===== config.mk =====
export PLATFORM = ihp-sg13g2
export DESIGN_NAME = disp_nch
export DESIGN_NICKNAME = d
export VERILOG_FILES = /design/src/rtl/disp_pkg.sv /design/src/rtl/disp_fifo_ch.sv /design/src/rtl/disp_nch.sv
export SDC_FILE = /design/constraint.sdc
export NUM_CORES = 1
export LEC_CHECK = 0
export ABC_AREA = 1
export BUFFER_PORTS_ARGS = -buffer_cell sg13g2_buf_2
export CAP_MARGIN = 20
export CORE_ASPECT_RATIO = 1.1
export CORE_MARGIN = 30
export CORE_UTILIZATION = 35
export CTS_BUF_LIST = sg13g2_buf_4
export DETAILED_ROUTE_END_ITERATION = 12
export PLACE_DENSITY = 0.53
export SYNTH_ARGS = -nofsm -noshare
export SYNTH_HDL_FRONTEND = slang
export SYNTH_HIERARCHICAL = 1
export SYNTH_SLANG_ARGS = --single-unit

===== constraint.sdc =====
create_clock -name clk -period 1 [get_ports clk]
set_clock_uncertainty 0.05 [all_clocks]
set_input_delay 0.1 -clock clk [delete_from_list [all_inputs] [get_ports clk]]
set_output_delay 0.1 -clock clk [all_outputs]
set_load 0.005 [all_outputs]

===== src/rtl/disp_pkg.sv =====
// Shared constants and helpers for the N-channel dispatcher.
package disp_pkg;

  localparam logic [1:0] ERR_NONE  = 2'b00;
  localparam logic [1:0] ERR_OVF   = 2'b01;
  localparam logic [1:0] ERR_UNF   = 2'b10;
  localparam logic [1:0] ERR_BADID = 2'b11;

  // Ceiling log2; usable in constant expressions for pointer widths.
  function automatic int unsigned clog2(input int unsigned v);
    int unsigned r;
    r = 0;
    for (int unsigned i = 0; i < 32; i++) begin
      if ((32'd1 << i) < v) r = i + 1;
    end
    return r;
  endfunction

endpackage


===== src/rtl/disp_fifo_ch.sv =====
// One dispatcher channel: circular FIFO with occupancy flags, output register
// and a sticky error code.
module disp_fifo_ch
  import disp_pkg::*;
#(
  parameter int unsigned MAIN_SIZE    = 8,
  parameter int unsigned DEPTH        = 4,
  parameter int unsigned AF_THR       = DEPTH - 1,
  parameter int unsigned AE_THR       = 1,
  parameter bit          DROP_ON_FULL = 1'b1
) (
  input  logic                 clk,
  input  logic                 reset,
  input  logic                 wr_en,
  input  logic [MAIN_SIZE-1:0] wr_data,
  input  logic                 rd_en,
  input  logic                 clear_err,
  input  logic                 bad_id,
  output logic [MAIN_SIZE-1:0] rd_data,
  output logic                 rd_valid,
  output logic                 empty,
  output logic                 full,
  output logic                 almost_empty,
  output logic                 almost_full,
  output logic [1:0]           error
);

  localparam int unsigned PW = clog2(DEPTH);
  localparam int unsigned CW = PW + 1;

  logic [MAIN_SIZE-1:0] mem [DEPTH];
  logic [PW-1:0]        wr_ptr_q, rd_ptr_q;
  logic [CW-1:0]        count_q, count_d;
  logic                 do_rd, do_wr, pop, unf, ovf;
  logic [1:0]           new_err, err_d;

  assign empty        = (count_q == CW'(0));
  assign full         = (count_q == CW'(DEPTH));
  assign almost_empty = (count_q <= CW'(AE_THR));
  assign almost_full  = (count_q >= CW'(AF_THR));

  // Overflow only when full and no same-cycle read frees a slot.
  always_comb begin
    do_rd   = 1'b0;
    do_wr   = 1'b0;
    pop     = 1'b0;
    unf     = 1'b0;
    ovf     = 1'b0;
    new_err = ERR_NONE;
    err_d   = error;
    count_d = count_q;

    do_rd = rd_en && !empty;
    unf   = rd_en && empty;
    ovf   = wr_en && full && !rd_en;
    do_wr = wr_en && !(ovf && DROP_ON_FULL);
    pop   = do_rd || (ovf && !DROP_ON_FULL);

    if (ovf)         new_err = ERR_OVF;
    else if (unf)    new_err = ERR_UNF;
    else if (bad_id) new_err = ERR_BADID;

    if (new_err != ERR_NONE && (error == ERR_NONE || clear_err)) err_d = new_err;
    else if (clear_err)                                          err_d = ERR_NONE;

    count_d = count_q + CW'(do_wr) - CW'(pop);
  end

  always_ff @(posedge clk or negedge reset) begin
    if (!reset) begin
      wr_ptr_q <= '0;
      rd_ptr_q <= '0;
      count_q  <= '0;
      rd_data  <= '0;
      rd_valid <= 1'b0;
      error    <= ERR_NONE;
    end else begin
      if (do_wr) wr_ptr_q <= wr_ptr_q + PW'(1);
      if (pop)   rd_ptr_q <= rd_ptr_q + PW'(1);
      if (do_rd) rd_data  <= mem[rd_ptr_q];
      rd_valid <= do_rd;
      count_q  <= count_d;
      error    <= err_d;
    end
  end

  // Storage needs no reset; validity is tracked by the pointers and count.
  always_ff @(posedge clk) begin
    if (do_wr) mem[wr_ptr_q] <= wr_data;
  end

endmodule


===== src/rtl/disp_nch.sv =====
// N-channel dispatcher: decodes the channel-ID header into per-channel FIFO
// writes; out-of-range IDs raise the bad-id code on channel 0.
module disp_nch
  import disp_pkg::*;
#(
  parameter int unsigned MAIN_SIZE    = 8,
  parameter int unsigned CH_BITS      = 2,
  parameter int unsigned NUM_CH       = 4,
  parameter int unsigned DEPTH        = 4,
  parameter int unsigned AF_THR       = DEPTH - 1,
  parameter int unsigned AE_THR       = 1,
  parameter bit          DROP_ON_FULL = 1'b1
) (
  input  logic                          clk,
  input  logic                          reset,
  input  logic [MAIN_SIZE+CH_BITS-1:0]  in,
  input  logic                          in_valid,
  input  logic [NUM_CH-1:0]             read,
  input  logic [NUM_CH-1:0]             clear_err,
  output logic [NUM_CH*MAIN_SIZE-1:0]   out,
  output logic [NUM_CH-1:0]             out_valid,
  output logic [NUM_CH-1:0]             empty,
  output logic [NUM_CH-1:0]             full,
  output logic [NUM_CH-1:0]             almost_empty,
  output logic [NUM_CH-1:0]             almost_full,
  output logic [2*NUM_CH-1:0]           error
);

  logic [CH_BITS-1:0]   id;
  logic [MAIN_SIZE-1:0] payload;
  logic                 bad;
  logic [NUM_CH-1:0]    wr_en;
  logic [NUM_CH-1:0]    bad_ch;

  assign id      = in[MAIN_SIZE+CH_BITS-1:MAIN_SIZE];
  assign payload = in[MAIN_SIZE-1:0];
  // Extra bit so the compare also works when NUM_CH == 2**CH_BITS.
  assign bad     = in_valid && ({1'b0, id} >= (CH_BITS+1)'(NUM_CH));

  for (genvar k = 0; k < NUM_CH; k++) begin : g_ch
    assign wr_en[k]  = in_valid && (id == CH_BITS'(k));
    assign bad_ch[k] = (k == 0) ? bad : 1'b0;

    disp_fifo_ch #(
      .MAIN_SIZE    (MAIN_SIZE),
      .DEPTH        (DEPTH),
      .AF_THR       (AF_THR),
      .AE_THR       (AE_THR),
      .DROP_ON_FULL (DROP_ON_FULL)
    ) u_fifo (
      .clk          (clk),
      .reset        (reset),
      .wr_en        (wr_en[k]),
      .wr_data      (payload),
      .rd_en        (read[k]),
      .clear_err    (clear_err[k]),
      .bad_id       (bad_ch[k]),
      .rd_data      (out[k*MAIN_SIZE +: MAIN_SIZE]),
      .rd_valid     (out_valid[k]),
      .empty        (empty[k]),
      .full         (full[k]),
      .almost_empty (almost_empty[k]),
      .almost_full  (almost_full[k]),
      .error        (error[2*k +: 2])
    );
  end

endmodule


==> impl_metrics.toml, run 1 <==
[layout]
layout_commonest_cell = "o21ai_1"
n_antenna_cell = 0
final_area_um2 = 21880
area.growth.synth_to_final_pct = 29.35
fin_cells = 1425
drive_above_1_share = 0.2695
final_cell_mix = "o21ai_1 (232), dfrbpq_1 (188), tiehi (128)"
fin_nets = 1440

[grt]
grt_first_pass_wirelength_um = 51140
grt_usage = 0.05643
grt_start_max_net_pins = 17
gr-total-overflow = 0
antenna_found_initial = 0
first_global_vias = 7716

[pwr]
leakage_nw = 1721
p_comb_frac = 0.302
seqPwrFrac = 0.574
pwr-share-clk = 0.123
ir_drop_v = 0.03714
p_sw_frac = 0.2597
power_w = 0.02995
intPower_w = 0.02217
power_switching_w = 0.007777
power_density_nw_per_um2 = 1368

[setup_path]
crit_required_ns = 1.24
slowest_stage = "dfrbpq_2"
cp_max_fo = 3
start_kind = "flip-flop"
r2r_setup_slack_ns = -0.20
crit_arrival_ns = 1.44
critPathKind = "flip-flop to flip-flop"
endpoint_kind = "flip-flop"
slowest_delay_ns = 0.20
timing.critical_path.mode_cell = "nand2_1"
cp_cell_sequence = "buf_1 -> inv_2 -> nor3_2 -> buf_2 -> nand2_2 -> nand3_1 -> nand2_2 -> nand3_1 -> nand2_1 -> nand2_1 -> nand2_1"

[status]
violations = "fanout limit, setup timing"
status = "finished, violations left"

[cts]
clk_path_buf_depth = 3
root_buffer = "buf_4"
clock-sinks = 200
path_clk_slew_ns = 0.05
worstSkewPairLatency_ns = 0.40
cts_buffers = 49
cts_tree = "built"
h-tree-depth = 5

[run]
drv_cap = 0

[placed_design]
port_buffers = 80
dp_hpwl_um = 25030
postPlaceCellArea_um2 = 19600
routabilityCongestion = 0.4955
dpl.cell_count = 1308

[min_path]
hp-class = "input pin to flip-flop"

[sta]
fmax_ghz = 0.8301
drv_fanout = 1
max-slew-margin-rel = 0.8960
fin_crit_ns = 1.205
hold_viol = 0
finalCritPeriodShare = 1.205
slew_violations = 0
tightest_slew_ns = 0.2609
finalSetupViolations = 158
rsz0062_at_grt = "yes"
setup_ws_ns = -0.2047

[synthesis]
synth_cell_type_count = 24
seq_area_frac_synth = 0.5792
yosys_register_bits = 200
ys.flop_type = "dfrbpq_1"
yosys_warnings = 7
synth_area_um2 = 16920
avgSynthCellArea_um2 = 17.18
netlist_instances = 985

[routing]
drtAntennaViolNets = 0
drt_pre_antenna_iters = 4
drt_wl_total_um = 33780
vias = 7605
post_drt_via_cell_ratio = 5.337
drc_errors = 0
wl_per_cell_um = 23.70
drtIter0Drc = 262

[floorplanning]
core_region_area_um2 = 47460
die_w_um = 269.6
initial_core_util = 0.3564
io_pins = 81
core.rowCount = 60
taps = 0
die_area_um2 = 78350
dieHeight_um = 290.6
[power groups by stage]
| stage | registers (W) | clock network (W) | logic [W] |
|---|---|---|---|
| 5_1_grt | 0.0175 | 0.00415 | 0.0102 |
| 3_3_place_gp | 0.0172 | 0 | 0.00809 |
| 3_5_place_dp | 0.0172 | 0 | 0.00821 |
| 6_report | 0.0172 | 0.00370 | 0.00905 |
| 2_1_floorplan | 0.0169 | 0 | 0.00497 |
| 4_1_cts | 0.0172 | 0.00382 | 0.00885 |
[metal layers]
| metal | GRT usage | wire (um) | up-vias |
|---|---|---|---|
| Metal3 | 0.08584 | 13850 | 67 |
| Metal2 | 0.1446 | 19450 | 3411 |
| Metal4 | 0.001479 | 476 | 0 |
| Metal5 | 0 | 0 | - |
| Metal1 | - | - | 4127 |
[cell families (layout without fill, tap and decap cells)]
logic type	Yosys count	after routing	share of synthesized area
AO/OA/AOI/OAI	284	284	0.1544
XOR/XNOR	24	24	0.02059
buffers and inverters	166	479	0.07840
flip-flops	200	200	0.5792
multiplexers	32	32	0.03432
other	5	132	0.002145
AND/OR/NAND/NOR	274	274	0.1310
[Yosys cell counts (5+ instances only)]
| cell type | count | area [um^2] |
|---|---|---|
| xnor2_1 | 20 | 290.3 |
| o21ai_1 | 232 | 2105 |
| buf_2 | 28 | 254.0 |
| inv_2 | 13 | 94.35 |
| nand2_1 | 152 | 1103 |
| buf_8 | 16 | 377.4 |
| dfrbpq_1 | 200 | 9798 |
| nand2b_1 | 8 | 72.58 |
| a21oi_1 | 44 | 399.2 |
| nor2_1 | 41 | 297.6 |
| nor3_2 | 5 | 81.65 |
| nand2_2 | 18 | 196.0 |
| nor2b_1 | 5 | 45.36 |
| inv_1 | 105 | 571.5 |
| mux2_1 | 32 | 580.6 |
| nand3_1 | 40 | 362.9 |
[critical path: cells and delay by family, from the launching register on]
| family | cells | cell delay [ns] |
|---|---|---|
| simple gates | 8 | 0.62 |
| buf+inv | 3 | 0.23 |
| flops | 1 | 0.20 |
[stage by stage]
| stage | hold WS (ns) | setup TNS (ns) | worst slack (ns) | util |
|---|---|---|---|---|
| 6_report | 0.09019 | -10.54 | -0.2047 | 0.4610 |
| 5_1_grt | 0.05694 | -25.64 | -0.3288 | 0.4610 |
| 4_1_cts | 0.02837 | -9.579 | -0.2239 | 0.4520 |
| 3_5_place_dp | 0.2037 | -31.14 | -0.4750 | 0.4128 |
| 3_3_place_gp | 0.2010 | -28.85 | -0.5037 | 0.4127 |
| 2_1_floorplan | 0.1238 | 0 | 0.01898 | - |
[flip-flops by register name, summed over array words and instances (netlist names)]
| signal | count |
|---|---|
| g_ch.u_fifo/rd_ptr_q | 8 |
| g_ch.u_fifo/mem | 128 |
| g_ch.u_fifo/wr_ptr_q | 8 |
| g_ch.u_fifo/count_q | 12 |
| g_ch.u_fifo/rd_valid | 4 |
| g_ch.u_fifo/error | 8 |
| g_ch.u_fifo/rd_data | 32 |
[final timing paths]
kind / startpoint / to / cells after the start
worst max-delay path: g_ch[2].u_fifo/count_q[2] / g_ch[2].u_fifo/count_q[2] / 11
worst min-delay path: read[2] / g_ch[2].u_fifo/count_q[1] / 6
worst max register to register: g_ch[2].u_fifo/count_q[2] / g_ch[2].u_fifo/count_q[2] / 11
worst min register to register: g_ch[0].u_fifo/mem[2][7] / g_ch[0].u_fifo/mem[2][7] / 2
max in group asynchronous: reset / g_ch[0].u_fifo/wr_ptr_q[0] / 5
min in group asynchronous: reset / g_ch[2].u_fifo/error[1] / 2
[cell type report]
class | instances | area, um^2
clock buffer | 49 | 711.2
timing repair buffer | 304 | 3587
sequential | 200 | 9820
tie | 132 | 958.0
multi-input combinational | 614 | 6066
clock inverter | 8 | 43.55
inverter | 118 | 698.5
fill | 2870 | 25580
[what timing repair did]
action / in CTS / in global routing
hold endpoints to repair: 119 / 0
gates resized for setup: 126 / 55
pin swaps: 23 / 22
hold buffers: 17 / 0
setup buffers: 36 / 11
endpoints found under the setup margin: 158 / 197
(Power assumes the default switching activity.)
==> run 2: changes to the inputs <==
--- a/config.mk
+++ b/config.mk
@@ -14,6 +14,7 @@
 export CTS_BUF_LIST = sg13g2_buf_4
 export DETAILED_ROUTE_END_ITERATION = 12
 export PLACE_DENSITY = 0.53
+export REMOVE_ABC_BUFFERS = 1
 export SYNTH_ARGS = -nofsm -noshare
 export SYNTH_HDL_FRONTEND = slang
 export SYNTH_HIERARCHICAL = 1
==> run 2 against run 1 <==
Effect of this change:
- the run still ends with fanout limit, setup timing unresolved
- sequential share of layout area fell by 0.54 points
- non-clock buffer count up 5
- combinational power is 2% lower
- flip-flop and latch count unchanged
- final area is 1.2% higher
- critical path type unchanged
- critical endpoint is now g_ch[0].u_fifo/count_q[2]
- largest cell class unchanged
- largest power group unchanged
- highest routed layer unchanged
==> impl_metrics.toml, run 2 (same netlist as run 1, synthesis figures left out) <==
[status]
status = "finished, violations left"
violations = "fanout limit, setup timing"

[layout]
fin_nets = 1445
top_register = "g_ch.u_fifo/mem"
n_antenna_cell = 0
final_area_um2 = 22140
drive_above_1_share = 0.2916
layout_commonest_cell = "o21ai_1"
final_cell_mix = "o21ai_1 (232), dfrbpq_1 (189), tiehi (128)"
final_util = 0.4666
biggestRegsByFlops = "g_ch.u_fifo/mem (128), g_ch.u_fifo/rd_data (32), g_ch.u_fifo/count_q (12)"
area.growth.synth_to_final_pct = 30.90
largest_register_ffs = 128

[routing]
drtIter0Drc = 239
drt_wl_total_um = 31910
post_drt_via_cell_ratio = 5.207
drt_pre_antenna_iters = 5
wl_metal4_um = 407
drc_errors = 0
drt-metal2-wl_um = 17530
drtAntennaViolNets = 0
wl_per_cell_um = 22.31
vias = 7446
dr_wl_metal3_um = 13970

[cts]
h-tree-depth = 5
clock-sinks = 200
cts_buffers = 49
path_clk_slew_ns = 0.05
clk_path_buf_depth = 3
worstSkewPairLatency_ns = 0.40
cts_tree = "built"
root_buffer = "buf_4"

[grt]
first_global_vias = 7740
grt_first_pass_wirelength_um = 49150
grt_usage = 0.05315
gr-total-overflow = 0
antenna_found_initial = 0
grt_start_max_net_pins = 17

[setup_path]
timing.critical_path.mode_cell = "nand2_1"
rr_worst_depth = 10
slowest_stage = "dfrbpq_2"
r2r-end = "g_ch[0].u_fifo/count_q[2]"
cp_cell_sequence = "buf_1 -> nor2_2 -> nand2_2 -> buf_1 -> nand3_1 -> xnor2_1 -> nand3_1 -> nand2_1 -> nand2_1 -> nand2_1"
start_kind = "flip-flop"
endpoint_kind = "flip-flop"
cp_max_fo = 3
crit_required_ns = 1.23
endpoint = "g_ch[0].u_fifo/count_q[2]"
slowest_delay_ns = 0.20
critical_path.startpoint = "g_ch[0].u_fifo/count_q[2]"
reg2reg_from = "g_ch[0].u_fifo/count_q[2]"
critPathKind = "flip-flop to flip-flop"
crit_arrival_ns = 1.34
r2r_setup_slack_ns = -0.11

[floorplanning]
taps = 0
initial_core_util = 0.3564
die_w_um = 269.6
core.rowCount = 60
dieHeight_um = 290.6
die_area_um2 = 78350
io_pins = 81
core_region_area_um2 = 47460

[sta]
fin_crit_ns = 1.106
setup_ws_ns = -0.1064
tightest_slew_ns = 0.2057
fmax_ghz = 0.9038
rsz0062_at_grt = "yes"
finalSetupViolations = 134
setup-tns-final_ns = -5.346
drv_fanout = 1
max-slew-margin-rel = 0.9179
finalCritPeriodShare = 1.106
slew_violations = 0
hold_viol = 0

[placed_design]
postPlaceCellArea_um2 = 19540
place_ws_ns = -0.2756
port_buffers = 80
routabilityCongestion = 0.5010
dp_hpwl_um = 23520

[run]
drv_cap = 0

[pwr]
leakage_nw = 1715
power_density_nw_per_um2 = 1348
power_w = 0.02986
ir_drop_v = 0.01364

[min_path]
hp-class = "input pin to flip-flop"
-- run 2: changes by cell type in the layout (fill, tap and decap cells not counted), sizes merged --
| cell | delta |
|---|---|
| buf | +5 |
-- run 2: what timing repair did --
item	CTS	global route
gates resized for setup	137	101
pin swaps	19	32
setup buffers	32	22
endpoints found under the hold margin	145	0
setup endpoints to repair	143	192
hold buffers	17	0
-- run 2: critical path, delay by kind of cell, from the launching register on --
family | cells | cell delay (ns)
xor+xnor | 1 | 0.11
buf+inv | 2 | 0.15
simple gates | 7 | 0.48
flops | 1 | 0.20
-- run 2: per-layer routing --
| layer | track usage | vias up | share of wire |
|---|---|---|---|
| Metal5 | 0 | - | 0 |
| Metal1 | - | 4137 | - |
| Metal2 | 0.1291 | 3242 | 0.55 |
| Metal4 | 0 | 0 | 0.013 |
| Metal3 | 0.08753 | 67 | 0.44 |
-- run 2: stage by stage --
stage | std cells | hold slack [ns]
after detailed placement | 1310 | 0.2025
after floorplan | 1064 | 0.1238
after global routing | 1430 | 0.08748
after global placement | 1310 | 0.1986
final | 1430 | 0.09859
after CTS | 1413 | 0.003904
-- run 2: power by group --
| part | internal [W] | switching, W | total [W] |
|---|---|---|---|
| registers | 0.0158 | 0.00140 | 0.0172 |
| clock network | 0.00182 | 0.00190 | 0.00372 |
| logic | 0.00451 | 0.00441 | 0.00891 |
| total | 0.0221 | 0.00771 | 0.0299 |
-- run 2: layout make-up --
class                   count  area [um^2]
clock buffers              49        711.2
multi-input cells         614         6164
flip-flops and latches    200         9818
clock inverters             8        43.55
tie cells                 132        958.0
fillers                  2839        25320
inverters                 118        709.4
repair buffers            309         3741
-- run 2: how the worst min path moves through the flow --
stage	from	end	slack (ns)	depth (start not counted)
after floorplan	clear_err[0]	g_ch[0].u_fifo/error[0]	0.12	1
after global placement	clear_err[2]	g_ch[2].u_fifo/error[1]	0.20	2
final	in[9]	g_ch[1].u_fifo/wr_ptr_q[0]	0.1	8
after detailed placement	clear_err[2]	g_ch[2].u_fifo/error[0]	0.20	2
after CTS	in[9]	g_ch[1].u_fifo/wr_ptr_q[0]	0.004	7
after global routing	in[9]	g_ch[1].u_fifo/wr_ptr_q[0]	0.09	8
==> run 3: changes to the inputs <==
--- a/config.mk
+++ b/config.mk
@@ -5,7 +5,6 @@
 export SDC_FILE = /design/constraint.sdc
 export NUM_CORES = 1
 export LEC_CHECK = 0
-export ABC_AREA = 1
 export BUFFER_PORTS_ARGS = -buffer_cell sg13g2_buf_2
 export CAP_MARGIN = 20
 export CORE_ASPECT_RATIO = 1.1
@@ -13,6 +12,7 @@
 export CORE_UTILIZATION = 35
 export CTS_BUF_LIST = sg13g2_buf_4
 export DETAILED_ROUTE_END_ITERATION = 12
+export GPL_TIMING_DRIVEN = 0
 export PLACE_DENSITY = 0.53
 export REMOVE_ABC_BUFFERS = 1
 export SYNTH_ARGS = -nofsm -noshare
==> run 3 against run 2 <==
Effect of this change:
- the flow still finishes with violations (fanout limit, setup timing)
- sequential share of layout area up 3.4 points
- cell count down 29%
- sequential power fell by 2%
- critical path type unchanged
==> impl_metrics.toml, run 3 <==
[status]
status = "finished, violations left"
violations = "fanout limit, setup timing"

[sta]
max-slew-margin-rel = 0.8758
hold_viol = 0
holdWs_ns = 0.05026
slew_violations = 0
rsz0062_at_grt = "yes"
finalCritPeriodShare = 1.080
tightest_slew_ns = 0.3115
finalSetupViolations = 155
fin_crit_ns = 1.080
drv_fanout = 1
setup_ws_ns = -0.07966
fmax_ghz = 0.9262

[floorplanning]
core_region_area_um2 = 47250
dieHeight_um = 289.9
initial_core_util = 0.3560
taps = 0
die_area_um2 = 77990
core.rowCount = 60
io_pins = 81
die_w_um = 269.0

[cts]
path_clk_slew_ns = 0.05
worstSkewPairLatency_ns = 0.40
clk_path_buf_depth = 3
clock-sinks = 200
cts_tree = "built"
h-tree-depth = 5
cts_buffers = 49
root_buffer = "buf_4"

[layout]
final_util = 0.4354
n_antenna_cell = 0
largest_register_ffs = 128
fin_nets = 1032
final_cell_mix = "dfrbpq_1 (186), mux2_1 (160), tiehi (128)"
drive_above_1_share = 0.2566
biggestRegsByFlops = "g_ch.u_fifo/mem (128), g_ch.u_fifo/rd_data (32), g_ch.u_fifo/count_q (12)"
top_register = "g_ch.u_fifo/mem"
area.growth.synth_to_final_pct = 22.32
final_area_um2 = 20570
layout_commonest_cell = "dfrbpq_1"
fillers = 2725

[grt]
antenna_found_initial = 0
grt_first_pass_wirelength_um = 45720
first_global_vias = 6274
grt_usage = 0.05177
gr-total-overflow = 0
grt_start_max_net_pins = 17

[setup_path]
start_kind = "flip-flop"
critPathKind = "flip-flop to flip-flop"
crit_buf_inv = 1
reg2reg_from = "g_ch[0].u_fifo/count_q[1]"
cp_cell_sequence = "nand2b_2 -> or3_2 -> nand4_1 -> buf_4 -> mux2_1"
r2r-end = "g_ch[0].u_fifo/mem[0][4]"
slowest_stage = "dfrbpq_2"
rr_worst_depth = 5
cp_max_fo = 5
cpLargestDelayFamily = "simple AND/OR/NAND/NOR gates"
crit_required_ns = 1.23
r2r_setup_slack_ns = -0.08
crit_arrival_ns = 1.31
endpoint_kind = "flip-flop"
slowest_delay_ns = 0.22

[min_path]
min_to = "g_ch[0].u_fifo/wr_ptr_q[0]"
hp-class = "input pin to flip-flop"
hold_depth = 5
min_from = "read[0]"

[synthesis]
netlist_instances = 643
seq_area_frac_synth = 0.5825
avgSynthCellArea_um2 = 26.16
yosys.area.top_type = "dfrbpq_1"
ys.flop_type = "dfrbpq_1"
synthTopCellsByArea = "dfrbpq_1 (58%), mux2_1 (17%), mux4_1 (7.2%)"
yosysMostFrequentCell = "dfrbpq_1"
yosysTopAreaCellShare = 0.5825
yosys_register_bits = 200
synth_common_cells = "dfrbpq_1 (200), mux2_1 (160), mux4_1 (32), a21oi_1 (20), nor2b_1 (20)"
synth_area_um2 = 16820
synth_cell_type_count = 34
yosys_warnings = 7

[placed_design]
dp_hpwl_um = 21310
port_buffers = 80
place_ws_ns = -0.6577
postPlaceCellArea_um2 = 18190
routabilityCongestion = 0.5113

[pwr]
ir_drop_v = 0.01199
power_density_nw_per_um2 = 1284
leakage_nw = 1811

[routing]
wl_metal4_um = 104
drtAntennaViolNets = 0
post_drt_via_cell_ratio = 5.571
drt-metal2-wl_um = 16640
vias = 5666
drt_wl_total_um = 30290
drc_errors = 0
drtIter0Drc = 215
drt_pre_antenna_iters = 6
wl_per_cell_um = 29.78
dr_wl_metal3_um = 13540

[run]
drv_cap = 0
==> run 3: cell types whose count changed after synthesis, sizes merged, moves of 14 or more <==
cell and delta:
a21oi -28, mux4 +32, mux2 +128, o21ai -224
nand3 -28, nor2 -29, and4 +16, nand2 -158
nor2b +14, inv -104
==> run 3: worst reg2reg max path: cells and delay by family (launching register included) <==
kind / cells / stage delay (ns)
buf+inv: 1 / 0.13
flops: 1 / 0.22
mux: 1 / 0.16
simple gates: 3 / 0.41
==> run 3: final cells by class <==
type,instances,area (um^2),share of cell area
Sequential cell,200,9823,0.4775
Multi-Input combinational cell,380,6276,0.3051
Timing Repair Buffer,230,2649,0.1288
Tie cell,136,987.0,0.04798
Clock buffer,49,711.2,0.03457
Inverter,14,83.46,0.004057
Clock inverter,8,43.55,0.002117
==> run 3: cell families after synthesis <==
family	count (synthesis)	share of synthesized area
buffers and inverters	58	0.05243
muxes	192	0.2451
AOI/OAI and AO/OA	36	0.02114
other	5	0.002157
and+or+nand+nor	132	0.07940
xor gates and xnor gates	20	0.01726
DFF	200	0.5825
==> run 3: through the flow <==
stage / instances / total power, W / TNS (ns)
2_1_floorplan: 730 / 0.02063 / -23.10
3_3_place_gp: 810 / 0.02234 / -106.88
3_5_place_dp: 878 / 0.02254 / -71.33
4_1_cts: 1003 / 0.02664 / -9.538
5_1_grt: 1017 / 0.02770 / -16.92
6_report: 1017 / 0.02642 / -7.148
==> run 3: worst max-delay path by stage <==
stage	startpoint	slack (ns)	end	cells after the start
detailed placement	g_ch[0].u_fifo/count_q[1]	-0.66	g_ch[0].u_fifo/mem[0][6]	5
global placement	in_valid	-0.70	g_ch[0].u_fifo/mem[0][6]	5
global route	g_ch[1].u_fifo/count_q[1]	-0.16	almost_full[1]	4
floorplan	g_ch[0].u_fifo/count_q[1]	-0.25	g_ch[0].u_fifo/mem[0][0]	4
CTS	g_ch[0].u_fifo/count_q[1]	-0.11	g_ch[0].u_fifo/mem[0][4]	6
finish	g_ch[0].u_fifo/count_q[1]	-0.08	g_ch[0].u_fifo/mem[0][4]	5
==> run 3: routing by layer <==
metal	global-route usage	part of all wire
Metal2	0.1256	0.55
Metal4	0	0.0034
Metal3	0.08541	0.45
Metal5	0	0
==> run 3: timing repair <==
action / in CTS / in global routing
hold endpoints to repair: 10 / 0
setup buffers: 60 / 17
hold buffers: 8 / 0
endpoints found under the setup margin: 195 / 192
pin swaps: 24 / 10
gates resized for setup: 111 / 38
==> run 3: where the power goes <==
group / internal, W / total, W / switching (W)
Sequential: 0.0155 / 0.0168 / 0.00124
Combinational: 0.00402 / 0.00593 / 0.00191
Clock: 0.00182 / 0.00372 / 0.00190
Total: 0.0214 / 0.0264 / 0.00504
